## src/rtl/cic_pkg.sv

```systemverilog
// cic_pkg: shared sizing and saturation helpers for the CIC filter family.
package cic_pkg;

  // Ceiling log2 with a constant loop bound so it elaborates and synthesises cleanly.
  function automatic int unsigned clog2(input int unsigned v);
    int unsigned r;
    r = 0;
    for (int unsigned i = 0; i < 32; i++) begin
      if ((64'd1 << i) < 64'(v)) r = i + 1;
    end
    return r;
  endfunction

  // Internal datapath width: input width plus worst-case CIC bit growth.
  function automatic int unsigned cic_width(input int unsigned din_w, input int unsigned n,
                                            input int unsigned r, input int unsigned m);
    return din_w + n * clog2(r * m);
  endfunction

  // Right shift that brings the interpolator DC gain back to unity.
  function automatic int unsigned cic_gain_shift(input int unsigned n, input int unsigned r,
                                                 input int unsigned m);
    return n * clog2(r * m) - clog2(r);
  endfunction

  // Clamp a signed value into the signed range of a w-bit word (1 <= w <= 63).
  function automatic logic signed [63:0] saturate(input logic signed [63:0] v,
                                                  input int unsigned w);
    logic signed [63:0] hi;
    logic signed [63:0] lo;
    hi = (64'sd1 <<< (w - 1)) - 64'sd1;
    lo = -(64'sd1 <<< (w - 1));
    if (v > hi) return hi;
    if (v < lo) return lo;
    return v;
  endfunction

endpackage

```

## src/rtl/cic_comb_stage.sv

```systemverilog
// cic_comb_stage: one comb section y = x - x[n-M], advancing only when enabled.
module cic_comb_stage #(
  parameter int unsigned W = 22,
  parameter int unsigned M = 1
) (
  input  logic                aclk,
  input  logic                aresetn,
  input  logic                i_en,
  input  logic signed [W-1:0] i_x,
  output logic signed [W-1:0] o_y
);

  logic signed [W-1:0] r_dly [M];

  assign o_y = i_x - r_dly[M-1];

  // Differential delay line, shifted once per accepted input sample.
  always_ff @(posedge aclk or negedge aresetn) begin
    if (!aresetn) begin
      for (int unsigned i = 0; i < M; i++) r_dly[i] <= '0;
    end else if (i_en) begin
      r_dly[0] <= i_x;
      for (int unsigned i = 1; i < M; i++) r_dly[i] <= r_dly[i-1];
    end
  end

endmodule

```

## src/rtl/cic_interpolator.sv

```systemverilog
// cic_interpolator: streaming CIC interpolator, R high-rate outputs per low-rate input.
// Comb chain runs at the input rate, integrators at the output rate with zero stuffing.
// Build option: define CIC_INTERP_ROUND_EN for round-half-up plus output saturation;
// otherwise the output is truncated and wraps.
module cic_interpolator
  import cic_pkg::*;
#(
  parameter int unsigned DIN_W = 16,
  parameter int unsigned N     = 3,
  parameter int unsigned R     = 4,
  parameter int unsigned M     = 1
) (
  input  logic             aclk,
  input  logic             aresetn,
  input  logic [DIN_W-1:0] s_axis_data_tdata,
  input  logic             s_axis_data_tvalid,
  output logic             s_axis_data_tready,
  output logic [DIN_W-1:0] m_axis_data_tdata,
  output logic             m_axis_data_tvalid,
  input  logic             m_axis_data_tready
);

  localparam int unsigned W          = cic_width(DIN_W, N, R, M);
  localparam int unsigned GAIN_SHIFT = cic_gain_shift(N, R, M);
  localparam int unsigned PW         = clog2(R);

  logic signed [W-1:0] w_comb [N+1];
  logic signed [W-1:0] w_x;
  logic [DIN_W-1:0]    w_out;
  logic                w_accept;
  logic                w_adv;

  logic signed [W-1:0] r_comb;
  logic                r_pend;
  logic [PW-1:0]       r_phase;
  logic signed [W-1:0] r_integ [N];
  logic [DIN_W-1:0]    r_tdata;
  logic                r_tvalid;

  assign s_axis_data_tready = !r_pend;
  assign m_axis_data_tdata  = r_tdata;
  assign m_axis_data_tvalid = r_tvalid;

  assign w_accept = s_axis_data_tvalid && !r_pend;
  assign w_adv    = (!r_tvalid || m_axis_data_tready) && ((r_phase != '0) || r_pend);
  assign w_x      = (r_phase == '0) ? r_comb : '0;

  assign w_comb[0] = {{(W-DIN_W){s_axis_data_tdata[DIN_W-1]}}, s_axis_data_tdata};

  for (genvar g = 0; g < N; g++) begin : g_comb
    cic_comb_stage #(
      .W (W),
      .M (M)
    ) u_comb (
      .aclk    (aclk),
      .aresetn (aresetn),
      .i_en    (w_accept),
      .i_x     (w_comb[g]),
      .o_y     (w_comb[g+1])
    );
  end

`ifdef CIC_INTERP_ROUND_EN
  localparam int unsigned      RND_SH = (GAIN_SHIFT > 0) ? GAIN_SHIFT - 1 : 0;
  localparam logic signed [W:0] RND   = (GAIN_SHIFT > 0) ? ((W+1)'(1) <<< RND_SH) : '0;

  logic signed [W:0] w_rnd;

  // One guard bit keeps the rounding offset from wrapping before the clamp.
  assign w_rnd = $signed({r_integ[N-1][W-1], r_integ[N-1]}) + RND;
  assign w_out = DIN_W'(saturate(64'($signed(w_rnd >>> GAIN_SHIFT)), DIN_W));
`else
  assign w_out = DIN_W'(r_integ[N-1] >>> GAIN_SHIFT);
`endif

  // Input side: hold the comb result until the integrators consume it at phase 0.
  always_ff @(posedge aclk or negedge aresetn) begin
    if (!aresetn) begin
      r_comb <= '0;
      r_pend <= 1'b0;
    end else begin
      if (w_adv && (r_phase == '0)) r_pend <= 1'b0;
      if (w_accept) begin
        r_comb <= w_comb[N];
        r_pend <= 1'b1;
      end
    end
  end

  // Pipelined integrators and phase counter, stepping once per output slot.
  always_ff @(posedge aclk or negedge aresetn) begin
    if (!aresetn) begin
      for (int unsigned k = 0; k < N; k++) r_integ[k] <= '0;
      r_phase <= '0;
    end else if (w_adv) begin
      r_integ[0] <= r_integ[0] + w_x;
      for (int unsigned k = 1; k < N; k++) r_integ[k] <= r_integ[k] + r_integ[k-1];
      r_phase <= r_phase + PW'(1);
    end
  end

  // Output register: load on each step, otherwise drop valid once the sink takes it.
  always_ff @(posedge aclk or negedge aresetn) begin
    if (!aresetn) begin
      r_tdata  <= '0;
      r_tvalid <= 1'b0;
    end else if (w_adv) begin
      r_tdata  <= w_out;
      r_tvalid <= 1'b1;
    end else if (m_axis_data_tready) begin
      r_tvalid <= 1'b0;
    end
  end

endmodule

```

## config.mk

```make
export PLATFORM = ihp-sg13g2
export DESIGN_NAME = cic_interpolator
export DESIGN_NICKNAME = d
export VERILOG_FILES = /design/src/rtl/cic_pkg.sv /design/src/rtl/cic_comb_stage.sv /design/src/rtl/cic_interpolator.sv
export SDC_FILE = /design/constraint.sdc
export NUM_CORES = 1
export LEC_CHECK = 0
export CORE_MARGIN = 25
export CORE_UTILIZATION = 42
export CTS_BUF_LIST = sg13g2_buf_2 sg13g2_buf_4 sg13g2_buf_8
export DETAILED_ROUTE_END_ITERATION = 7
export DONT_BUFFER_PORTS = 1
export SLEW_MARGIN = 20
export SYNTH_ARGS = -nofsm -noshare
export SYNTH_HDL_FRONTEND = slang
export SYNTH_HIERARCHICAL = 1
export SYNTH_SLANG_ARGS = --single-unit
```

## constraint.sdc

```tcl
create_clock -name aclk -period 9.06 [get_ports aclk]
set_input_delay 0.906 -clock aclk [delete_from_list [all_inputs] [get_ports aclk]]
set_output_delay 0.906 -clock aclk [all_outputs]
set_load 0.02 [all_outputs]
```

==> results of run 1 <==
[flip-flops by register name, summed over array words and instances (netlist names)]
signal and count:
r_comb 20, r_phase 2, g_comb.u_comb/r_dly 60, m_axis_data_tvalid 1, m_axis_data_tdata 16, r_integ 60, r_pend 1
[metal layers]
metal   track usage  wire length [um]  up-vias  share of wire
Metal3      0.09025             13490      131           0.45
Metal5            0                 0        -              0
Metal2       0.1271             15660     3964           0.53
Metal1            -                 -     4918              -
Metal4    0.0005805               533        0          0.018
[layout make-up]
type                    count  area (sq um)
repair buffers             50         362.9
fillers                  2902         27250
flip-flops and latches    160          7838
multi-input cells        1111         11890
inverters                  62         337.5
clock buffers              49          1156
[cells in the final DEF, fill, tap and decap left out, types with 9 or more instances in the layout]
master      n
nor2b_2    15
dfrbpq_1  160
buf_1      50
or2_1      22
xnor2_1   133
mux2_1     70
nand4_1    33
nand2_1   154
nor4_1     23
inv_1      62
a21oi_1    59
and2_1     27
a221oi_1   15
o21ai_1   135
nor2_1    109
a22oi_1    14
nor2b_1    49
buf_8      49
nand3_1    30
a21o_1     30
xor2_1     59
and3_1      9
nand2b_1   56
nor3_1     33
[final timing paths]
kind | to | slack (ns) | start | depth (start not counted)
max | r_comb[19] | 4.43 | s_axis_data_tdata[0] | 34
min | r_integ[0] | 0.29 | r_integ[0] | 1
max reg2reg | r_comb[19] | 4.78 | g_comb[0].u_comb/r_dly[0] | 34
min reg2reg | r_integ[0] | 0.29 | r_integ[0] | 1
max in group asynchronous | m_axis_data_tdata[10] | 8.21 | aresetn | 0
min in group asynchronous | g_comb[0].u_comb/r_dly[17] | 0.72 | aresetn | 0
[stage by stage]
stage	instance area [sq um]	hold slack, ns	setup WS, ns	cells
floorplan	20940	0.2682	4.740	1414
global placement	20430	0.2809	4.289	1383
detailed placement	20430	0.2864	4.168	1383
CTS	21580	0.2965	4.497	1432
global route	21580	0.3086	3.979	1432
finish	21580	0.2919	4.431	1432
==> impl_metrics.env, run 1 <==
export IMPL_status="complete, but fails checks"
export IMPL_violations="max-fanout violations"
export IMPL_die_w_um=273.3
export IMPL_slew_headroom=0.8462
export IMPL_slowest_stage="nand4_1"
export IMPL_finalCriticalPeriod_ns=4.629
export IMPL_area_delta_synth_final_pct=3.094
export IMPL_core_area_sq_um=48830
export IMPL_maxCapViolCount=0
export IMPL_crit_buf_inv=1
export IMPL_ys_warnings_count=6
export IMPL_layout_nets=1454
export IMPL_cts_repair_resized=0
export IMPL_crit_path_max_incr_delay_ns=0.34
export IMPL_io_buffers=0
export IMPL_finalClockSkew_ns=0.008122
export IMPL_cts_setup_buffers=0
export IMPL_clock_path_buffers=3
export IMPL_clkLatencyLatePin_ns=0.30
export IMPL_layout_drive_gt1_share=0.05936
export IMPL_fp_row_count=58
export IMPL_dr_pass1_iters=5
export IMPL_fanout_violations=1
export IMPL_drtIter0Drc=473
export IMPL_wl_mm=29.68
export IMPL_clk_pin_slew_ns=0.03
export IMPL_die_h_um=273.3
export IMPL_grt_total_usage=0.05359
export IMPL_netlist_instances=1414
export IMPL_cts_tree="built"
export IMPL_cts_sinks=160
export IMPL_final_util=0.4420
export IMPL_period_share=0.5109
export IMPL_hold_class="flop to flop"
export IMPL_numCtsBuffers=49
export IMPL_rsz0062_at_grt="false"
export IMPL_postCtsHoldBufs=0
export IMPL_antenna_found_initial=0
export IMPL_timing_final_max_slew_violations=0
export IMPL_drc=0
export IMPL_finalHoldViolCount=0
export IMPL_grt_pass1_wl_mm=50.41
export IMPL_initial_utilization=0.4288
export IMPL_path_max_fanout=7
export IMPL_grt_pass1_vias=8934
export IMPL_grt_overflow=0
export IMPL_dieArea_sq_um=74670
export IMPL_ios=38
export IMPL_arrival_ns=4.81
export IMPL_worst_setup_path_end_kind="flop"
export IMPL_max_freq_ghz=0.2160
export IMPL_root_buffer="buf_8"
export IMPL_worstMarginPinSlew_ns=0.3857
export IMPL_path_common_cell="o21ai_1"
export IMPL_n_tap_cell=0
export IMPL_vias=9013
export IMPL_setup_tns_final_ns=0
export IMPL_avgSynthCellArea_sq_um=14.81
export IMPL_insertedDiodeCount=0
export IMPL_dpl_hpwl_mm=21.47
export IMPL_wl_per_cell_um=20.72
export IMPL_criticalPathCategory="input pin to flop"
export IMPL_grt_start_max_net_pins=161
export IMPL_crit_family="compound AO/OA/AOI/OAI gates"
export IMPL_syn_nets=1434
export IMPL_worstSetupStartpointType="input pin"
export IMPL_setup_violations=0
export IMPL_ant_nets=0
export IMPL_htree_levels=5
export IMPL_required_ns=9.25
export IMPL_gp_congestion=0.4600
export IMPL_routed_via_density=6.294
export IMPL_synth_area_sq_um=20940
Power of run 1 is not shown: default switching activity piles up to over one toggle a cycle in this logic, so the estimate is an artifact.
==> run 2: changes to the inputs <==
--- a/config.mk
+++ b/config.mk
@@ -5,6 +5,7 @@
 export SDC_FILE = /design/constraint.sdc
 export NUM_CORES = 1
 export LEC_CHECK = 0
+export ABC_AREA = 1
 export CORE_MARGIN = 25
 export CORE_UTILIZATION = 42
 export CTS_BUF_LIST = sg13g2_buf_2 sg13g2_buf_4 sg13g2_buf_8
==> constraint.sdc (replaced) <==
create_clock -name aclk -period 4.54 [get_ports aclk]
set_input_delay 0.454 -clock aclk [delete_from_list [all_inputs] [get_ports aclk]]
set_output_delay 0.454 -clock aclk [all_outputs]
set_load 0.02 [all_outputs]
==> run 2 against run 1 <==
Against the previous run: the flow still finishes with violations (max-fanout violations); wire length is 12% lower; utilization rose by 1.2 points; die area fell by 6.3%; sequential share of layout area is 1.8 points higher; clock-buffer cell count did not move; setup slack worse by 3.0 ns; cell count grew 10%; synthesized area down 7.7%; critical path depth up 4; register-to-register slack got worse by 3.3 ns; largest cell class unchanged.
==> impl_metrics.env, run 2 <==
export IMPL_worstSetupStartpointType="flop"
export IMPL_metal3_usage=0.08781
export IMPL_path_common_cell="nand2_2"
export IMPL_antenna_found_initial=0
export IMPL_reg2reg_from="g_comb[0].u_comb/r_dly[0]"
export IMPL_finalClockSkew_ns=0.008128
export IMPL_cts_repair_resized=0
export IMPL_postCtsHoldBufs=0
export IMPL_n_tap_cell=0
export IMPL_slowest_stage="dfrbpq_1"
export IMPL_criticalPathCategory="flop to flop"
export IMPL_clk_pin_slew_ns=0.03
export IMPL_fanout_violations=1
export IMPL_crit_path_max_incr_delay_ns=0.19
export IMPL_grt_pass1_wl_mm=44.63
export IMPL_fp_row_count=56
export IMPL_status="complete, but fails checks"
export IMPL_top_usage_layer="Metal2"
export IMPL_htree_levels=5
export IMPL_max_freq_ghz=0.3253
export IMPL_fillers=2786
export IMPL_rrSetupSlack_ns=1.47
export IMPL_hold_class="input pin to flop"
export IMPL_ys_warnings_count=6
export IMPL_slew_headroom=0.7177
export IMPL_die_w_um=264.5
export IMPL_wl_mm=26.05
export IMPL_finalHoldViolCount=0
export IMPL_ios=38
export IMPL_layout_drive_gt1_share=0.07921
export IMPL_dieArea_sq_um=69960
export IMPL_finalCriticalPeriod_ns=3.074
export IMPL_clkLatencyLatePin_ns=0.30
export IMPL_synth_area_sq_um=19320
export IMPL_timing_final_max_slew_violations=0
export IMPL_die_h_um=264.5
export IMPL_avgSynthCellArea_sq_um=12.71
export IMPL_reg_top3="g_comb.u_comb/r_dly: 60 flops, r_integ: 60 flops, r_comb: 20 flops"
export IMPL_area_delta_synth_final_pct=6.320
export IMPL_cp_startpoint="g_comb[0].u_comb/r_dly[0]"
export IMPL_root_buffer="buf_8"
export IMPL_vias=8562
export IMPL_io_buffers=0
export IMPL_setup_violations=0
export IMPL_syn_nets=1540
export IMPL_ant_nets=0
export IMPL_wl_per_cell_um=16.51
export IMPL_drc=0
export IMPL_netlist_instances=1520
export IMPL_core_area_sq_um=45210
export IMPL_gp_congestion=0.4809
export IMPL_cp_endpoint="r_comb[18]"
export IMPL_r2r_worst_path_cells=38
export IMPL_worstMarginPinSlew_ns=0.7080
export IMPL_setup_tns_final_ns=0
export IMPL_final_common_cell="nand2_1"
export IMPL_gr_usage_metal4=0
export IMPL_insertedDiodeCount=0
export IMPL_routed_via_density=5.426
export IMPL_violations="max-fanout violations"
export IMPL_period_share=0.6771
export IMPL_grt_start_max_net_pins=161
export IMPL_mostFrequentLayoutCells="nand2_1 (301), nor2_1 (214), inv_1 (203)"
export IMPL_r2r_end="r_comb[18]"
export IMPL_dpl_instance_area_sq_um=19390
export IMPL_path_max_fanout=3
export IMPL_cts_tree="built"
export IMPL_layout_nets=1600
export IMPL_worst_setup_path_end_kind="flop"
export IMPL_stdcell_area_sq_um=20540
export IMPL_dpl_hpwl_mm=19.19
export IMPL_clock_path_buffers=3
export IMPL_maxCapViolCount=0
export IMPL_dr_pass1_iters=4
export IMPL_drtIter0Drc=313
export IMPL_grt_pass1_vias=8537
export IMPL_grt_total_usage=0.05061
export IMPL_required_ns=4.72
export IMPL_metal2_usage=0.1173
export IMPL_rsz0062_at_grt="false"
export IMPL_cts_setup_buffers=0
export IMPL_initial_utilization=0.4274
export IMPL_arrival_ns=3.25
export IMPL_grt_overflow=0
export IMPL_numCtsBuffers=49
export IMPL_cts_sinks=160
[run 2: metal layers]
metal,up-vias,wire length (um)
Metal4,0,223
Metal1,4947,-
Metal5,-,0
Metal2,3556,14210
Metal3,59,11620
[run 2: cell type report]
| cell class | count | area [sq um] | area share |
|---|---|---|---|
| clock buffers | 49 | 1156 | 0.05626 |
| inverters | 210 | 1156 | 0.05626 |
| multi-input cells | 1111 | 10050 | 0.4890 |
| flip-flops and latches | 160 | 7838 | 0.3815 |
| repair buffers | 48 | 348.4 | 0.01696 |
[run 2: per-stage QoR]
stage          hold slack [ns]  cells  setup slack (ns)    util
6_report                0.2458   1578             1.466  0.4544
5_1_grt                 0.2070   1578             1.017  0.4544
4_1_cts                 0.2107   1578             1.465  0.4544
3_5_place_dp            0.2685   1529             1.263  0.4288
3_3_place_gp            0.2660   1529             1.326  0.4288
2_1_floorplan           0.2559   1520             1.526       -
[run 2: critical path, delay by kind of cell (launching register included)]
kind                   cells  cell delay [ns]
AO/OA/AOI/OAI              4             0.37
XOR/XNOR                   3             0.34
buffers and inverters      4             0.22
flip-flops                 1             0.19
multiplexers               1             0.11
AND/OR/NAND/NOR           26             1.72
[run 2: worst min-delay path by stage]
stage	startpoint	to	cells past startpoint
2_1_floorplan	r_integ[0]	r_integ[0]	1
3_3_place_gp	r_integ[0]	r_integ[0]	1
3_5_place_dp	r_integ[0]	r_integ[0]	1
4_1_cts	s_axis_data_tdata[0]	g_comb[0].u_comb/r_dly[0]	2
5_1_grt	s_axis_data_tdata[0]	g_comb[0].u_comb/r_dly[0]	2
6_report	s_axis_data_tdata[0]	g_comb[0].u_comb/r_dly[0]	2
Power of run 2 is left out for the same reason.
==> run 3: changes to the inputs <==
==> constraint.sdc (replaced) <==
create_clock -name aclk -period 3.2 [get_ports aclk]
set_input_delay 0.32 -clock aclk [delete_from_list [all_inputs] [get_ports aclk]]
set_output_delay 0.32 -clock aclk [all_outputs]
set_load 0.02 [all_outputs]
==> run 3 against run 2 <==
Against the previous run: the flow finishes with violations (max-fanout violations, negative setup slack); global-route usage up 0.11 points; wire length is 4.7% higher; non-clock buffer count grew 45; design area increased by 2.0%; clock-buffer cell count is the same; maximum frequency fell by 8.2%; hold slack got worse by 0.14 ns; register-to-register slack got worse by 1.6 ns; utilization increased by 0.89 points; cell count rose by 2.9%; critical endpoint is now g_comb[1].u_comb/r_dly[8].
==> impl_metrics.env, run 3 (synthesis gave the netlist of run 2 again) <==
export IMPL_rsz0062_at_grt="true"
export IMPL_core_area_sq_um=45210
export IMPL_wl_metal4_um=362
export IMPL_maxCapViolCount=0
export IMPL_die_h_um=264.5
export IMPL_drt_metal2_wl_mm=15.13
export IMPL_dpl_hpwl_mm=19.21
export IMPL_final_cells=1623
export IMPL_dieArea_sq_um=69960
export IMPL_cts_tree="built"
export IMPL_finalClockSkew_ns=0.009193
export IMPL_drc=0
export IMPL_initial_utilization=0.4274
export IMPL_ant_nets=0
export IMPL_insertedDiodeCount=0
export IMPL_dp_cells=1532
export IMPL_worstSetupStartpointType="flop"
export IMPL_slowest_stage="dfrbpq_2"
export IMPL_worstMarginPinSlew_ns=0.2737
export IMPL_slew_headroom=0.8908
export IMPL_grt_total_usage=0.05174
export IMPL_hold_class="input pin to flop"
export IMPL_period_share=1.047
export IMPL_grt_pass1_vias=8630
export IMPL_grt_start_max_net_pins=161
export IMPL_criticalPathCategory="flop to flop"
export IMPL_drtIter0Drc=343
export IMPL_fillers=2768
export IMPL_clkLatencyLatePin_ns=0.31
export IMPL_path_max_fanout=3
export IMPL_numCtsBuffers=49
export IMPL_vias=8769
export IMPL_routed_via_density=5.403
export IMPL_antenna_found_initial=0
export IMPL_wl_mm=27.28
export IMPL_reg_top3="g_comb.u_comb/r_dly: 60 flops, r_integ: 60 flops, r_comb: 20 flops"
export IMPL_worst_setup_path_end_kind="flop"
export IMPL_dr_pass1_iters=5
export IMPL_gp_congestion=0.4805
export IMPL_timing_final_max_slew_violations=0
export IMPL_fanout_violations=1
export IMPL_finalCriticalPeriod_ns=3.350
export IMPL_area_delta_synth_final_pct=8.413
export IMPL_path_common_cell="buf_1"
export IMPL_io_buffers=0
export IMPL_fin_ws_ns=-0.1499
export IMPL_postCtsHoldBufs=0
export IMPL_status="complete, but fails checks"
export IMPL_htree_levels=5
export IMPL_clock_path_buffers=3
export IMPL_metal3_length_mm=11.79
export IMPL_layout_drive_gt1_share=0.09181
export IMPL_grt_pass1_wl_mm=45.43
export IMPL_ios=38
export IMPL_mostFrequentLayoutCells="nand2_1 (296), nor2_1 (206), inv_1 (197)"
export IMPL_cts_sinks=160
export IMPL_die_w_um=264.5
export IMPL_fp_row_count=56
export IMPL_wl_per_cell_um=16.81
export IMPL_grt_overflow=0
export IMPL_n_tap_cell=0
export IMPL_setup_violations=1
export IMPL_required_ns=3.38
export IMPL_violations="max-fanout violations, negative setup slack"
export IMPL_final_common_cell="nand2_1"
export IMPL_arrival_ns=3.53
export IMPL_max_freq_ghz=0.2985
export IMPL_layout_nets=1645
export IMPL_root_buffer="buf_8"
export IMPL_clk_pin_slew_ns=0.03
export IMPL_finalHoldViolCount=0
export IMPL_crit_path_max_incr_delay_ns=0.19
[run 3: cell count changes in the layout (fill, tap and decap cells not counted)]
cell / change
a21oi_2: +2
nor2b_1: -2
dfrbpq_2: +1
inv_2: +6
a21oi_1: -2
dfrbpq_1: -1
nand2_2: +5
nand2_1: -5
inv_1: -6
nor2_2: +8
buf_1: +45
nor2_1: -8
nor2b_2: +2
[run 3: final timing paths]
path,start,endpoint,slack [ns],depth (start not counted)
setup / recovery,g_comb[0].u_comb/r_dly[0],g_comb[1].u_comb/r_dly[8],-0.15,44
hold / removal,s_axis_data_tdata[7],g_comb[0].u_comb/r_dly[7],0.11,2
setup reg to reg,g_comb[0].u_comb/r_dly[0],g_comb[1].u_comb/r_dly[8],-0.15,44
hold reg to reg,r_integ[0],r_integ[0],0.28,1
max in group asynchronous,aresetn,m_axis_data_tdata[7],2.93,0
min in group asynchronous,aresetn,g_comb[0].u_comb/r_dly[18],0.12,0
[run 3: layout make-up]
class	count	area (sq um)	share of cell area
clock buffers	49	1156	0.05517
inverters	210	1167	0.05569
multi-input cells	1111	10110	0.4827
flip-flops and latches	160	7840	0.3742
repair buffers	93	675.0	0.03222
[run 3: routing by layer]
| metal | track usage | part of all wire | vias to the layer above |
|---|---|---|---|
| Metal1 | - | - | 5046 |
| Metal2 | 0.1226 | 0.55 | 3648 |
| Metal3 | 0.08771 | 0.43 | 75 |
| Metal4 | 0 | 0.013 | 0 |
| Metal5 | 0 | 0 | - |
[run 3: repair_timing]
action | 4_1_cts | 5_1_grt
setup buffers | 0 | 42
setup endpoints to repair | 0 | 8
resized for setup | 0 | 24
[run 3: worst max-delay path, delay by kind of cell, from the launching register on]
family / cells / cell delay (ns)
buffers and inverters: 29 / 2.09
and+or+nand+nor: 11 / 0.63
AOI/OAI and AO/OA: 3 / 0.21
DFF: 1 / 0.19
xor gates and xnor gates: 1 / 0.10
[run 3: metrics by stage]
stage	setup TNS, ns	setup WS [ns]	hold WS [ns]	cell area [sq um]	utilization
after floorplan	0	0.3197	0.2559	19320	-
after global placement	0	0.1194	0.2658	19410	0.4293
after detailed placement	0	0.0002800	0.2713	19410	0.4293
after CTS	0	0.05797	0.07883	20570	0.4549
after global routing	-0.9673	-0.4715	0.07207	20950	0.4633
final	-0.1499	-0.1499	0.1069	20950	0.4633
Power of run 3 is left out for the same reason.
